[src/rtl/uart_rx_param.sv]
// rtl/uart_rx_param.sv - parametrised oversampling UART receiver with parity, error flags and valid/ready output
// Optional UART_RX_MAJORITY_EN: each bit decided by a 2-of-3 vote around its centre.
module uart_rx_param #(
    parameter int DATA_BITS   = 8,
    parameter int OVERSAMPLE  = 8,
    parameter int SYNC_STAGES = 2
) (
    input  logic                 clk,
    input  logic                 rst,
    input  logic                 os_tick,
    input  logic                 rx,
    input  logic [1:0]           par_mode,
    output logic [DATA_BITS-1:0] rx_data,
    output logic                 rx_valid,
    input  logic                 rx_ready,
    output logic                 parity_err,
    output logic                 frame_err,
    output logic                 overrun,
    input  logic                 err_clr,
    output logic                 busy
);
    localparam int TW = $clog2(OVERSAMPLE);
    localparam int BW = $clog2(DATA_BITS);
    localparam logic [TW-1:0] T_LAST  = TW'(OVERSAMPLE - 1);
`ifdef UART_RX_MAJORITY_EN
    localparam logic [TW-1:0] T_START = TW'(OVERSAMPLE / 2);
`else
    localparam logic [TW-1:0] T_START = TW'(OVERSAMPLE / 2 - 1);
`endif
    localparam logic [BW-1:0] B_LAST  = BW'(DATA_BITS - 1);

    typedef enum logic [2:0] {S_IDLE, S_START, S_DATA, S_PARITY, S_STOP} state_t;

    logic [SYNC_STAGES-1:0] sync_q;
    logic                   rx_s;
    logic                   bit_s;
    state_t                 state;
    logic [TW-1:0]          tcnt;
    logic [BW-1:0]          bcnt;
    logic [DATA_BITS-1:0]   shreg;
    logic [1:0]             mode;
    logic                   perr_q;
    logic                   armed;
    logic                   done;
    logic [DATA_BITS-1:0]   done_data;
    logic                   done_perr;
    logic                   done_ferr;
    logic                   par_xor;

    always_ff @(posedge clk or posedge rst) begin
        if (rst) sync_q <= '1;
        else     sync_q <= {sync_q[SYNC_STAGES-2:0], rx};
    end
    assign rx_s = sync_q[SYNC_STAGES-1];

`ifdef UART_RX_MAJORITY_EN
    // Two previous tick samples; the vote completes with the current one at centre+1.
    logic [1:0] hist;
    always_ff @(posedge clk or posedge rst) begin
        if (rst)          hist <= 2'b11;
        else if (os_tick) hist <= {hist[0], rx_s};
    end
    assign bit_s = (hist[1] & hist[0]) | (hist[1] & rx_s) | (hist[0] & rx_s);
`else
    assign bit_s = rx_s;
`endif

    assign par_xor = (^shreg) ^ bit_s;

    always_ff @(posedge clk or posedge rst) begin
        if (rst) begin
            state     <= S_IDLE;
            busy      <= 1'b0;
            tcnt      <= '0;
            bcnt      <= '0;
            shreg     <= '0;
            mode      <= 2'b00;
            perr_q    <= 1'b0;
            armed     <= 1'b1;
            done      <= 1'b0;
            done_data <= '0;
            done_perr <= 1'b0;
            done_ferr <= 1'b0;
        end else begin
            done <= 1'b0;
            case (state)
                S_IDLE: begin
                    // After a low stop bit the line must go high before a new start is accepted.
                    if (!armed) begin
                        armed <= rx_s;
                    end else if (os_tick && !rx_s) begin
                        state  <= S_START;
                        busy   <= 1'b1;
                        tcnt   <= '0;
                        mode   <= par_mode;
                        perr_q <= 1'b0;
                    end
                end
                S_START: if (os_tick) begin
                    if (tcnt == T_START) begin
                        tcnt <= '0;
                        bcnt <= '0;
                        if (bit_s) begin
                            state <= S_IDLE;
                            busy  <= 1'b0;
                        end else begin
                            state <= S_DATA;
                        end
                    end else begin
                        tcnt <= tcnt + 1'b1;
                    end
                end
                S_DATA: if (os_tick) begin
                    if (tcnt == T_LAST) begin
                        tcnt  <= '0;
                        shreg <= {bit_s, shreg[DATA_BITS-1:1]};
                        if (bcnt == B_LAST)
                            state <= (mode == 2'b01 || mode == 2'b10) ? S_PARITY : S_STOP;
                        else
                            bcnt <= bcnt + 1'b1;
                    end else begin
                        tcnt <= tcnt + 1'b1;
                    end
                end
                S_PARITY: if (os_tick) begin
                    if (tcnt == T_LAST) begin
                        tcnt   <= '0;
                        perr_q <= (mode == 2'b10) ? par_xor : ~par_xor;
                        state  <= S_STOP;
                    end else begin
                        tcnt <= tcnt + 1'b1;
                    end
                end
                S_STOP: if (os_tick) begin
                    if (tcnt == T_LAST) begin
                        tcnt      <= '0;
                        state     <= S_IDLE;
                        busy      <= 1'b0;
                        armed     <= bit_s;
                        done      <= 1'b1;
                        done_data <= shreg;
                        done_perr <= perr_q;
                        done_ferr <= ~bit_s;
                    end else begin
                        tcnt <= tcnt + 1'b1;
                    end
                end
                default: begin
                    state <= S_IDLE;
                    busy  <= 1'b0;
                end
            endcase
        end
    end

    always_ff @(posedge clk or posedge rst) begin
        if (rst) begin
            rx_data    <= '0;
            rx_valid   <= 1'b0;
            parity_err <= 1'b0;
            frame_err  <= 1'b0;
            overrun    <= 1'b0;
        end else begin
            if (done) begin
                if (!rx_valid || rx_ready) begin
                    rx_data    <= done_data;
                    parity_err <= done_perr;
                    frame_err  <= done_ferr;
                    rx_valid   <= 1'b1;
                end
            end else if (rx_valid && rx_ready) begin
                rx_valid <= 1'b0;
            end
            // A new overrun takes priority over a simultaneous clear.
            if (done && rx_valid && !rx_ready) overrun <= 1'b1;
            else if (err_clr)                  overrun <= 1'b0;
        end
    end
endmodule
[config.mk]
export PLATFORM = ihp-sg13g2
export DESIGN_NAME = uart_rx_param
export DESIGN_NICKNAME = d
export VERILOG_FILES = /design/src/rtl/uart_rx_param.sv
export SDC_FILE = /design/constraint.sdc
export NUM_CORES = 1
export LEC_CHECK = 0
export ABC_AREA = 1
export CELL_PAD_IN_SITES_DETAIL_PLACEMENT = 0
export CELL_PAD_IN_SITES_GLOBAL_PLACEMENT = 1
export CORE_MARGIN = 25
export CORE_UTILIZATION = 40
export CTS_CLUSTER_SIZE = 5
export DETAILED_ROUTE_END_ITERATION = 8
export DONT_BUFFER_PORTS = 1
export PLACE_DENSITY = 0.66
export SLEW_MARGIN = 20
export SYNTH_ARGS = -nofsm -noshare
export SYNTH_HDL_FRONTEND = slang
export SYNTH_SLANG_ARGS = --single-unit
[constraint.sdc]
create_clock -name clk -period 2.8 [get_ports clk]
set_clock_uncertainty 0.2 [all_clocks]
set_input_delay 0.42 -clock clk [delete_from_list [all_inputs] [get_ports clk]]
set_output_delay 0.42 -clock clk [all_outputs]
set_load 0.02 [all_outputs]
==> Yosys cells after proc, flatten, opt, wreduce, memory -nomap -nowiden <==
Index checks and enable logic that the tools add are counted.
{ "totals": {"mem_count": 0, "ram_bits": 0, "out_inout_bits": 13, "elab_cells": 131, "rom_bits": 0, "ff_bits": 47, "latchBits": 0, "in_bits": 8} }
{ "op_classes": {"div_mod_pow": 0, "muxes": 53, "reduce_logical": 30, "n_bitwise": 4, "shifts": 0, "addsub": 2, "n_eq_ne": 24, "mul": 0, "magnitude_cmp": 0} }
{ "op_table": {"columns": ["cell", "count"], "rows": [
  ["2-to-1 mux 3 bit", 23],
  ["inequality test 2 bit (second input constant)", 13],
  ["2-to-1 mux 1 bit", 23],
  ["one-hot mux 3 bit (5 select lines)", 1],
  ["AND reduction 3 bit", 4],
  ["AND reduction 11 bit", 1],
  ["AND reduction 5 bit", 2],
  ["nonzero test 2 bit", 5],
  ["== test 3 x 2 -> 1 bit (second input constant)", 3],
  ["== test 3 bit (second input constant)", 3],
  ["one-hot mux 3 bit (3 select lines)", 1],
  ["AND reduction 8 bit", 1],
  ["parity 8 bit", 1],
  ["adder 3 x 1 -> 3 bit (second input constant)", 2],
  ["one-hot mux 3 bit (2 select lines)", 1],
  ["AND reduction 6 bit", 1],
  ["logical AND 1 bit", 4],
  ["inequality test 2 x 1 -> 1 bit (second input constant)", 2],
  ["one-hot mux 1 bit (2 select lines)", 2],
  ["one-hot mux 1 bit (4 select lines)", 1],
  ["AND reduction 2 bit", 2],
  ["== test 3 x 1 -> 1 bit (second input constant)", 1],
  ["zero test 1 bit", 3],
  ["zero test 3 bit", 1],
  ["other kinds (9)", 12]
]} }

==> Longest topological paths before layout <==
Gate-level depths: netlist of run 1.
{ "depth": {"word_depth": 7, "mapped_depth": 10, "ltp_nobuf": 10} }

==> Worst setup path after synthesis of run 1 <==
OpenSTA, ideal clock, no wires.
{ "synth_path": {"path_type": "in2reg", "startpoint": "in rx_ready", "endpoint": "reg frame_err", "setup_slack_ns": 1.502, "setup_ns": 0.122, "required_time_ns": 2.478, "n_path_buf": 1, "cell_stages": 4, "arrival_ns": 0.976, "cell_sequence": "nand2b_1 > nand2_1 > buf_1 > mux2_1"} }
{ "synth_via": {"elab_chain_len": 2} }
{ "synth_lines": {"columns": ["element", "line", "rtl"], "rows": [
  ["start: declaration", "15", "input logic rx_ready,"],
  ["logical OR 1 bit", "165", "if (!rx_valid || rx_ready) begin"],
  ["AND reduction 2 bit (no line)", null, null],
  ["end signal: assignment", "168", "frame_err <= done_ferr;"],
  ["end: declaration", "17", "output logic frame_err,"]
]} }
Every way passes these cells.
A chain may end at the register's enable or synchronous reset.

==> Worst setup path in the final report of run 1 <==
{ "layout_path": {"startpoint": "reg tcnt[0]", "endpoint": "reg done_data[4]"} }
{ "layout_via": {"elab_chain_len": 2} }
{ "layout_lines": {"columns": ["element", "line", "rtl"], "rows": [
  ["start: declaration", "38", "logic [TW-1:0] tcnt;"],
  ["start signal: assignment", "110", "tcnt <= tcnt + 1'b1;"],
  ["start signal: assignment", "122", "tcnt <= tcnt + 1'b1;"],
  ["start signal: assignment", "131", "tcnt <= tcnt + 1'b1;"],
  ["== test 3 bit", "135", "if (tcnt == T_LAST) begin"],
  ["AND reduction 3 bit (no line)", null, null],
  ["end signal: assignment", "141", "done_data <= shreg;"],
  ["end: declaration", "45", "logic [DATA_BITS-1:0] done_data;"]
]} }
Every way passes these cells.

==> results of run 1 <==
==> metal layers <==
metal / up-vias / part of all wire / global-route usage
Metal1: 806 / - / -
Metal2: 588 / 0.48 / 0.08910
Metal3: 17 / 0.50 / 0.06788
Metal4: 6 / 0.0094 / 0
Metal5: - / 0.0020 / 0
==> kinds of logic (layout without fill, tap and decap cells) <==
group	after synthesis	count (layout)	share of synthesized area
xor gates and xnor gates	7	7	0.02613
AOI/OAI and AO/OA	41	41	0.09705
muxes	11	11	0.05133
DFF	47	47	0.5922
buffers and inverters	35	53	0.05320
and+or+nand+nor	88	88	0.1801
==> per-stage QoR <==
step | hold WS (ns) | std cells | utilization | total power, uW
after detailed placement | -0.01441 | 236 | 0.4253 | 1607
after global placement | -0.01539 | 236 | 0.4253 | 1604
after CTS | 0.02519 | 247 | 0.4418 | 1868
after global routing | 0.006546 | 247 | 0.4418 | 1975
final | 0.03558 | 247 | 0.4418 | 1853
after floorplan | -0.01642 | 229 | - | 1510
==> sequential cells by signal (all words and copies together), names as in the netlist <==
name / count
tcnt: 3
bcnt: 3
state: 3
sync_q: 2
parity_err: 1
perr_q: 1
done_ferr: 1
shreg: 8
armed: 1
rx_valid: 1
busy: 1
rx_data: 8
mode: 2
done_perr: 1
done_data: 8
done: 1
overrun: 1
frame_err: 1
==> how the worst max path moves through the flow <==
stage | start | end | depth (start not counted)
floorplan | rst | armed$_DFFE_PP1P_ | 1
global placement | os_tick | done_data[5]$_DFFE_PP0P_ | 8
detailed placement | os_tick | done_data[4]$_DFFE_PP0P_ | 8
CTS | tcnt[0]$_DFFE_PP0P_ | done_data[4]$_DFFE_PP0P_ | 10
global route | tcnt[0]$_DFFE_PP0P_ | done_data[4]$_DFFE_PP0P_ | 10
finish | tcnt[0]$_DFFE_PP0P_ | done_data[4]$_DFFE_PP0P_ | 10
==> placed cells by master, fill, tap and decap left out, types with 2 or more instances in the layout <==
cell,Yosys,layout
nand2b_1,5,5
nor2_2,5,5
nand2_1,47,47
xor2_1,2,2
nor2_1,16,16
inv_2,3,3
mux2_1,11,11
buf_4,0,9
xnor2_1,5,5
dfrbpq_1,47,47
a21oi_1,15,15
o21ai_1,24,24
buf_1,2,11
nor3_1,2,2
nor2b_1,3,3
inv_1,28,29
nand3_1,7,7
==> worst max-delay path: stages, from the launching register on <==
cell and delay [ns]:
dfrbpq_1 0.22, nand2_2 0.08, nor2_1 0.06, inv_1 0.07, nor2_2 0.07, inv_2 0.06
nor2_2 0.14, buf_1 0.17, buf_1 0.18, nor2_1 0.07, a21oi_1 0.06
==> area by class of cell <==
type | instances | area [sq um]
Clock buffer | 9 | 130.6
Multi-Input combinational cell | 147 | 1379
Sequential cell | 47 | 2302
Inverter | 31 | 174.2
Timing Repair Buffer | 12 | 96.16
Clock inverter | 1 | 5.443
Fill cell | 568 | 5166
==> report_power, final <==
group | internal [uW] | switching, uW | total (uW)
combinational | 168 | 249 | 417
clock | 119 | 140 | 259
sequential | 1100 | 80.9 | 1180
==> flow_summary.json, run 1 <==
{
  "synthFlopType": "dfrbpq_1",
  "clk_latency_ns": 0.23,
  "syn_inst": 229,
  "syn2layout_area_growth_pct": 5.133,
  "start_util": 0.4202,
  "dp_slack_ns": 1.259,
  "wl_metal3_mm": 2.847,
  "dieArea_sq_mm": 0.02208,
  "maxCapViolations": 0,
  "taps": 0,
  "required_ns": 2.70,
  "seq_area_frac_synth": 0.5922,
  "final.setup.tns_ns": 0,
  "num-nets-final": 256,
  "fp.dieW_um": 148.6,
  "postCtsSetupRepairBufs": 0,
  "min_from": "rx",
  "setup_slack_ns": 1.301,
  "drtPass1Iterations": 4,
  "drc": 0,
  "drt-initial-drc-count": 40,
  "final.period_utilization": 0.5353,
  "cts_hold_buf": 1,
  "gp_congestion": 0.4855,
  "cts-root-buf": "buf_4",
  "timing.rr.start": "tcnt[0]$_DFFE_PP0P_",
  "worstMarginPinSlew_ns": 0.2474,
  "postRouteAntennaNets": 0,
  "grt_overflow": 0,
  "vdd_drop_max_uv": 2979,
  "rsz0062_at_grt": "no",
  "end_kind": "flip-flop",
  "rr_worst_depth": 10,
  "rr_endpoint": "done_data[4]$_DFFE_PP0P_",
  "status": "complete, no violations",
  "grt_pass1_vias": 1528,
  "cellPowerDensity_mw_per_mm2": 453.2,
  "synth_area_per_cell_sq_um": 16.98,
  "placed_area_sq_mm": 0.003935,
  "yosys_warnings": 1,
  "fp.dieH_um": 148.6,
  "worst_ep_arrival_time_ns": 1.40,
  "crit_type": "flip-flop to flip-flop",
  "syn-num-nets": 237,
  "dpl.hpwl_mm": 4.366,
  "vias": 1417,
  "final_max_slew_viol_count": 0,
  "port-buffer-count": 0,
  "stdcell_area_sq_mm": 0.004088,
  "syn-cell-area_sq_mm": 0.003888,
  "cts_resized": 0,
  "rows": 25,
  "synth_top_cell_by_area": "dfrbpq_1",
  "cts_made_buffers": 9,
  "synthTopCellsByArea": "dfrbpq_1 (59%), nand2_1 (8.8%), o21ai_1 (5.6%)",
  "clkTransAtPathRegs_ns": 0.05,
  "hold_end": "sync_q[0]$_DFF_PP1_",
  "final-hold-violation-count": 0,
  "metal4_length_um": 53,
  "gr-usage-all-layers": 0.03871,
  "wl_metal2_mm": 2.729,
  "min_path_cells": 1,
  "wl_mm": 5.641,
  "p_leak_uw": 0.3382,
  "grt_pass1_wl_mm": 9.352,
  "htree_levels": 3,
  "post_drt_wl_per_cell_um": 22.84,
  "fmax_mhz": 667.2,
  "grt_max_degree": 9,
  "core_area_sq_mm": 0.009253,
  "min_path_type": "primary input to flip-flop",
  "cp-start-kind": "flip-flop",
  "finalSetupViolations": 0,
  "cts_sinks": 47,
  "rrSetupSlack_ns": 1.30,
  "cts_tree": "done",
  "num_io_pins": 21,
  "drv_fanout": 0,
  "cts.path.max_buffers": 2,
  "crit_fanout": 8,
  "synth_top_cell_area_share": 0.5922,
  "ys_top_cells_by_count": "dfrbpq_1 (47), nand2_1 (47), inv_1 (28)",
  "maxSlewHeadroom": 0.9013,
  "diodes": 0,
  "antenna_found_initial": 0,
  "fin_crit_ns": 1.499,
  "viasPerCell": 5.737,
  "synth_cell_type_count": 22,
  "ys_ff_latch": 47,
  "drive_gt1_frac": 0.07287
}
Note: power is estimated with default switching activity, not from simulation.
==> run 2, diff against run 1 <==
--- a/config.mk
+++ b/config.mk
@@ -5,7 +5,7 @@
 export SDC_FILE = /design/constraint.sdc
 export NUM_CORES = 1
 export LEC_CHECK = 0
-export ABC_AREA = 1
+export ABC_AREA = 0
 export CELL_PAD_IN_SITES_DETAIL_PLACEMENT = 0
 export CELL_PAD_IN_SITES_GLOBAL_PLACEMENT = 1
 export CORE_MARGIN = 25
@@ -13,7 +13,7 @@
 export CTS_CLUSTER_SIZE = 5
 export DETAILED_ROUTE_END_ITERATION = 8
 export DONT_BUFFER_PORTS = 1
-export PLACE_DENSITY = 0.66
+export PLACE_DENSITY = 0.64
 export SLEW_MARGIN = 20
 export SYNTH_ARGS = -nofsm -noshare
 export SYNTH_HDL_FRONTEND = slang
==> constraint.sdc (replaced) <==
create_clock -name clk -period 1.6 [get_ports clk]
set_clock_uncertainty 0.2 [all_clocks]
set_input_delay 0.24 -clock clk [delete_from_list [all_inputs] [get_ports clk]]
set_output_delay 0.24 -clock clk [all_outputs]
set_load 0.02 [all_outputs]
==> run 2 against run 1 <==
Effect of this change: wire length rose by 1.5%; via count fell by 5.2%; synthesized area decreased by 0.47%; worst setup slack worse by 1.1 ns; flip-flop and latch count is the same; utilization is 1.0 points higher; die area down 0.31%; synthesized cell count fell by 22%; sequential share of layout area decreased by 1.2 points; total power grew 63%; design area increased by 2.3%; register-to-register slack lost 1.1 ns; largest cell class unchanged; highest routed layer is now Metal4.
==> flow_summary.json, run 2 <==
{
  "status": "complete, no violations",
  "drtPass1Iterations": 4,
  "synth_area_per_cell_sq_um": 21.74,
  "final_cell_mix": "dfrbpq_1 (47), mux2_1 (31), nor2_1 (13), o21ai_1 (13), buf_1 (12)",
  "final-hold-violation-count": 0,
  "yosys_warnings": 1,
  "rows": 25,
  "final_max_slew_viol_count": 0,
  "final.period_utilization": 0.8757,
  "synth_cell_type_count": 31,
  "min_from": "sync_q[0]$_DFF_PP1_",
  "crit_type": "flip-flop to flip-flop",
  "grt_pass1_wl_mm": 9.280,
  "whs_ns": 0.0004517,
  "syn_inst": 178,
  "synth_top_cell_by_area": "dfrbpq_1",
  "fp.dieH_um": 148.4,
  "min_path_type": "flip-flop to flip-flop",
  "drc": 0,
  "end_kind": "flip-flop",
  "worst_ep_arrival_time_ns": 1.31,
  "fin_crit_ns": 1.401,
  "dieArea_sq_mm": 0.02201,
  "htree_levels": 3,
  "syn-cell-area_sq_mm": 0.003870,
  "grt_max_degree": 9,
  "taps": 0,
  "syn2layout_area_growth_pct": 8.017,
  "core_area_sq_mm": 0.009253,
  "diodes": 0,
  "fmax_mhz": 713.7,
  "clkTransAtPathRegs_ns": 0.05,
  "vdd_drop_max_uv": 4758,
  "fp.dieW_um": 148.4,
  "gr-usage-all-layers": 0.03823,
  "port-buffer-count": 0,
  "grt_overflow": 0,
  "rr_endpoint": "done_data[4]$_DFFE_PP0P_",
  "cts-root-buf": "buf_4",
  "cts_made_buffers": 9,
  "reg_top3": "done_data: 8 flops, rx_data: 8 flops, shreg: 8 flops",
  "drv_fanout": 0,
  "num-nets-final": 217,
  "cts.path.max_buffers": 2,
  "ys_top_cells_by_count": "dfrbpq_1 (47), mux2_1 (31), nor2_1 (13), o21ai_1 (13), xnor2_1 (11)",
  "required_ns": 1.51,
  "cts_resized": 0,
  "synth_top_cell_area_share": 0.5949,
  "cp-start-kind": "flip-flop",
  "finalSetupViolations": 0,
  "seq_area_frac_synth": 0.5949,
  "ys_ff_latch": 47,
  "synthFlopType": "dfrbpq_1",
  "stdcell_area_sq_mm": 0.004180,
  "globalRoutemetal3Util": 0.05630,
  "drt-initial-drc-count": 74,
  "gr-usage-metal2": 0.1019,
  "rr_worst_depth": 6,
  "cellPowerDensity_mw_per_mm2": 723.9,
  "synthTopCellsByArea": "dfrbpq_1 (59%), mux2_1 (15%), xnor2_1 (4.1%)",
  "syn-num-nets": 186,
  "dpl.hpwl_mm": 4.338,
  "final_common_cell": "dfrbpq_1",
  "cts_sinks": 47,
  "rrSetupSlack_ns": 0.20,
  "p_leak_uw": 0.3403,
  "antenna_found_initial": 0,
  "wl_mm": 5.728,
  "crit_fanout": 7,
  "grt_use_metal4": 0.0002105,
  "maxCapViolations": 0,
  "min_path_cells": 0,
  "grt_pass1_vias": 1424,
  "placed_area_sq_mm": 0.003930,
  "vias": 1344,
  "final.setup.tns_ns": 0,
  "viasPerCell": 6.462,
  "hold_end": "sync_q[1]$_DFF_PP1_",
  "start_util": 0.4182,
  "post_drt_wl_per_cell_um": 27.54,
  "drive_gt1_frac": 0.09615,
  "timing.rr.start": "tcnt[1]$_DFFE_PP0P_",
  "clk_latency_ns": 0.23,
  "cts_tree": "done",
  "num_io_pins": 21,
  "grt-busiest-layer": "Metal2",
  "nFillCells": 530,
  "maxSlewHeadroom": 0.8826,
  "worstMarginPinSlew_ns": 0.2944,
  "gp_congestion": 0.4823,
  "post-synth-top-count-cell": "dfrbpq_1",
  "rsz0062_at_grt": "no",
  "postRouteAntennaNets": 0
}
run 2: worst max-delay path by stage:
| stage | cells after the start | startpoint | to |
|---|---|---|---|
| 2_1_floorplan | 1 | rst | armed$_DFFE_PP1P_ |
| 3_3_place_gp | 6 | state[2]$_DFFE_PP0P_ | state[0]$_DFFE_PP0P_ |
| 3_5_place_dp | 6 | os_tick | done_data[4]$_DFFE_PP0P_ |
| 4_1_cts | 6 | tcnt[0]$_DFFE_PP0P_ | done_data[4]$_DFFE_PP0P_ |
| 5_1_grt | 6 | tcnt[1]$_DFFE_PP0P_ | done_data[4]$_DFFE_PP0P_ |
| 6_report | 6 | tcnt[1]$_DFFE_PP0P_ | done_data[4]$_DFFE_PP0P_ |
run 2: repair_timing:
action | in CTS | in global routing
hold buffers | 7 | 0
setup buffers | 0 | 0
endpoints found under the hold margin | 6 | 0
run 2: power by group:
part / switching, uW / internal [uW]
clock network: 243 / 209
registers: 141 / 1850
logic: 295 / 292
total: 679 / 2350
run 2: routing by layer:
metal / share of wire / wire (um)
Metal3: 0.41 / 2359
Metal5: 0 / 0
Metal2: 0.57 / 3289
Metal4: 0.014 / 80
run 2: area by class of cell:
class                      instances  area (sq um)  share of cell area
multi-input combinational        117          1432              0.3424
timing repair buffer              25         261.3             0.06250
inverter                           9         48.99             0.01172
clock buffer                       9         130.6             0.03125
sequential                        47          2302              0.5508
clock inverter                     1         5.443            0.001302
run 2: logic make-up after synthesis:
logic type,Yosys count,share of synthesized area
buffers and inverters,14,0.03516
XOR/XNOR,11,0.04126
multiplexers,31,0.1453
flip-flops,47,0.5949
AND/OR/NAND/NOR,48,0.1135
AO/OA/AOI/OAI,27,0.06985
run 2: worst max-delay path, stage by stage, from the launching register on:
cell      delay (ns)
dfrbpq_1        0.23
and3_2          0.17
nand2_1         0.09
nor3_2          0.13
nand2_2         0.15
buf_2           0.16
mux2_1          0.15
run 2: stage by stage:
stage / worst slack (ns) / total power [uW] / instances / utilization
floorplan: 0.1310 / 2443 / 178 / -
global placement: 0.2520 / 2576 / 191 / 0.4247
detailed placement: 0.2181 / 2583 / 191 / 0.4247
CTS: 0.1964 / 3042 / 208 / 0.4518
global route: 0.1210 / 3173 / 208 / 0.4518
finish: 0.1989 / 3026 / 208 / 0.4518
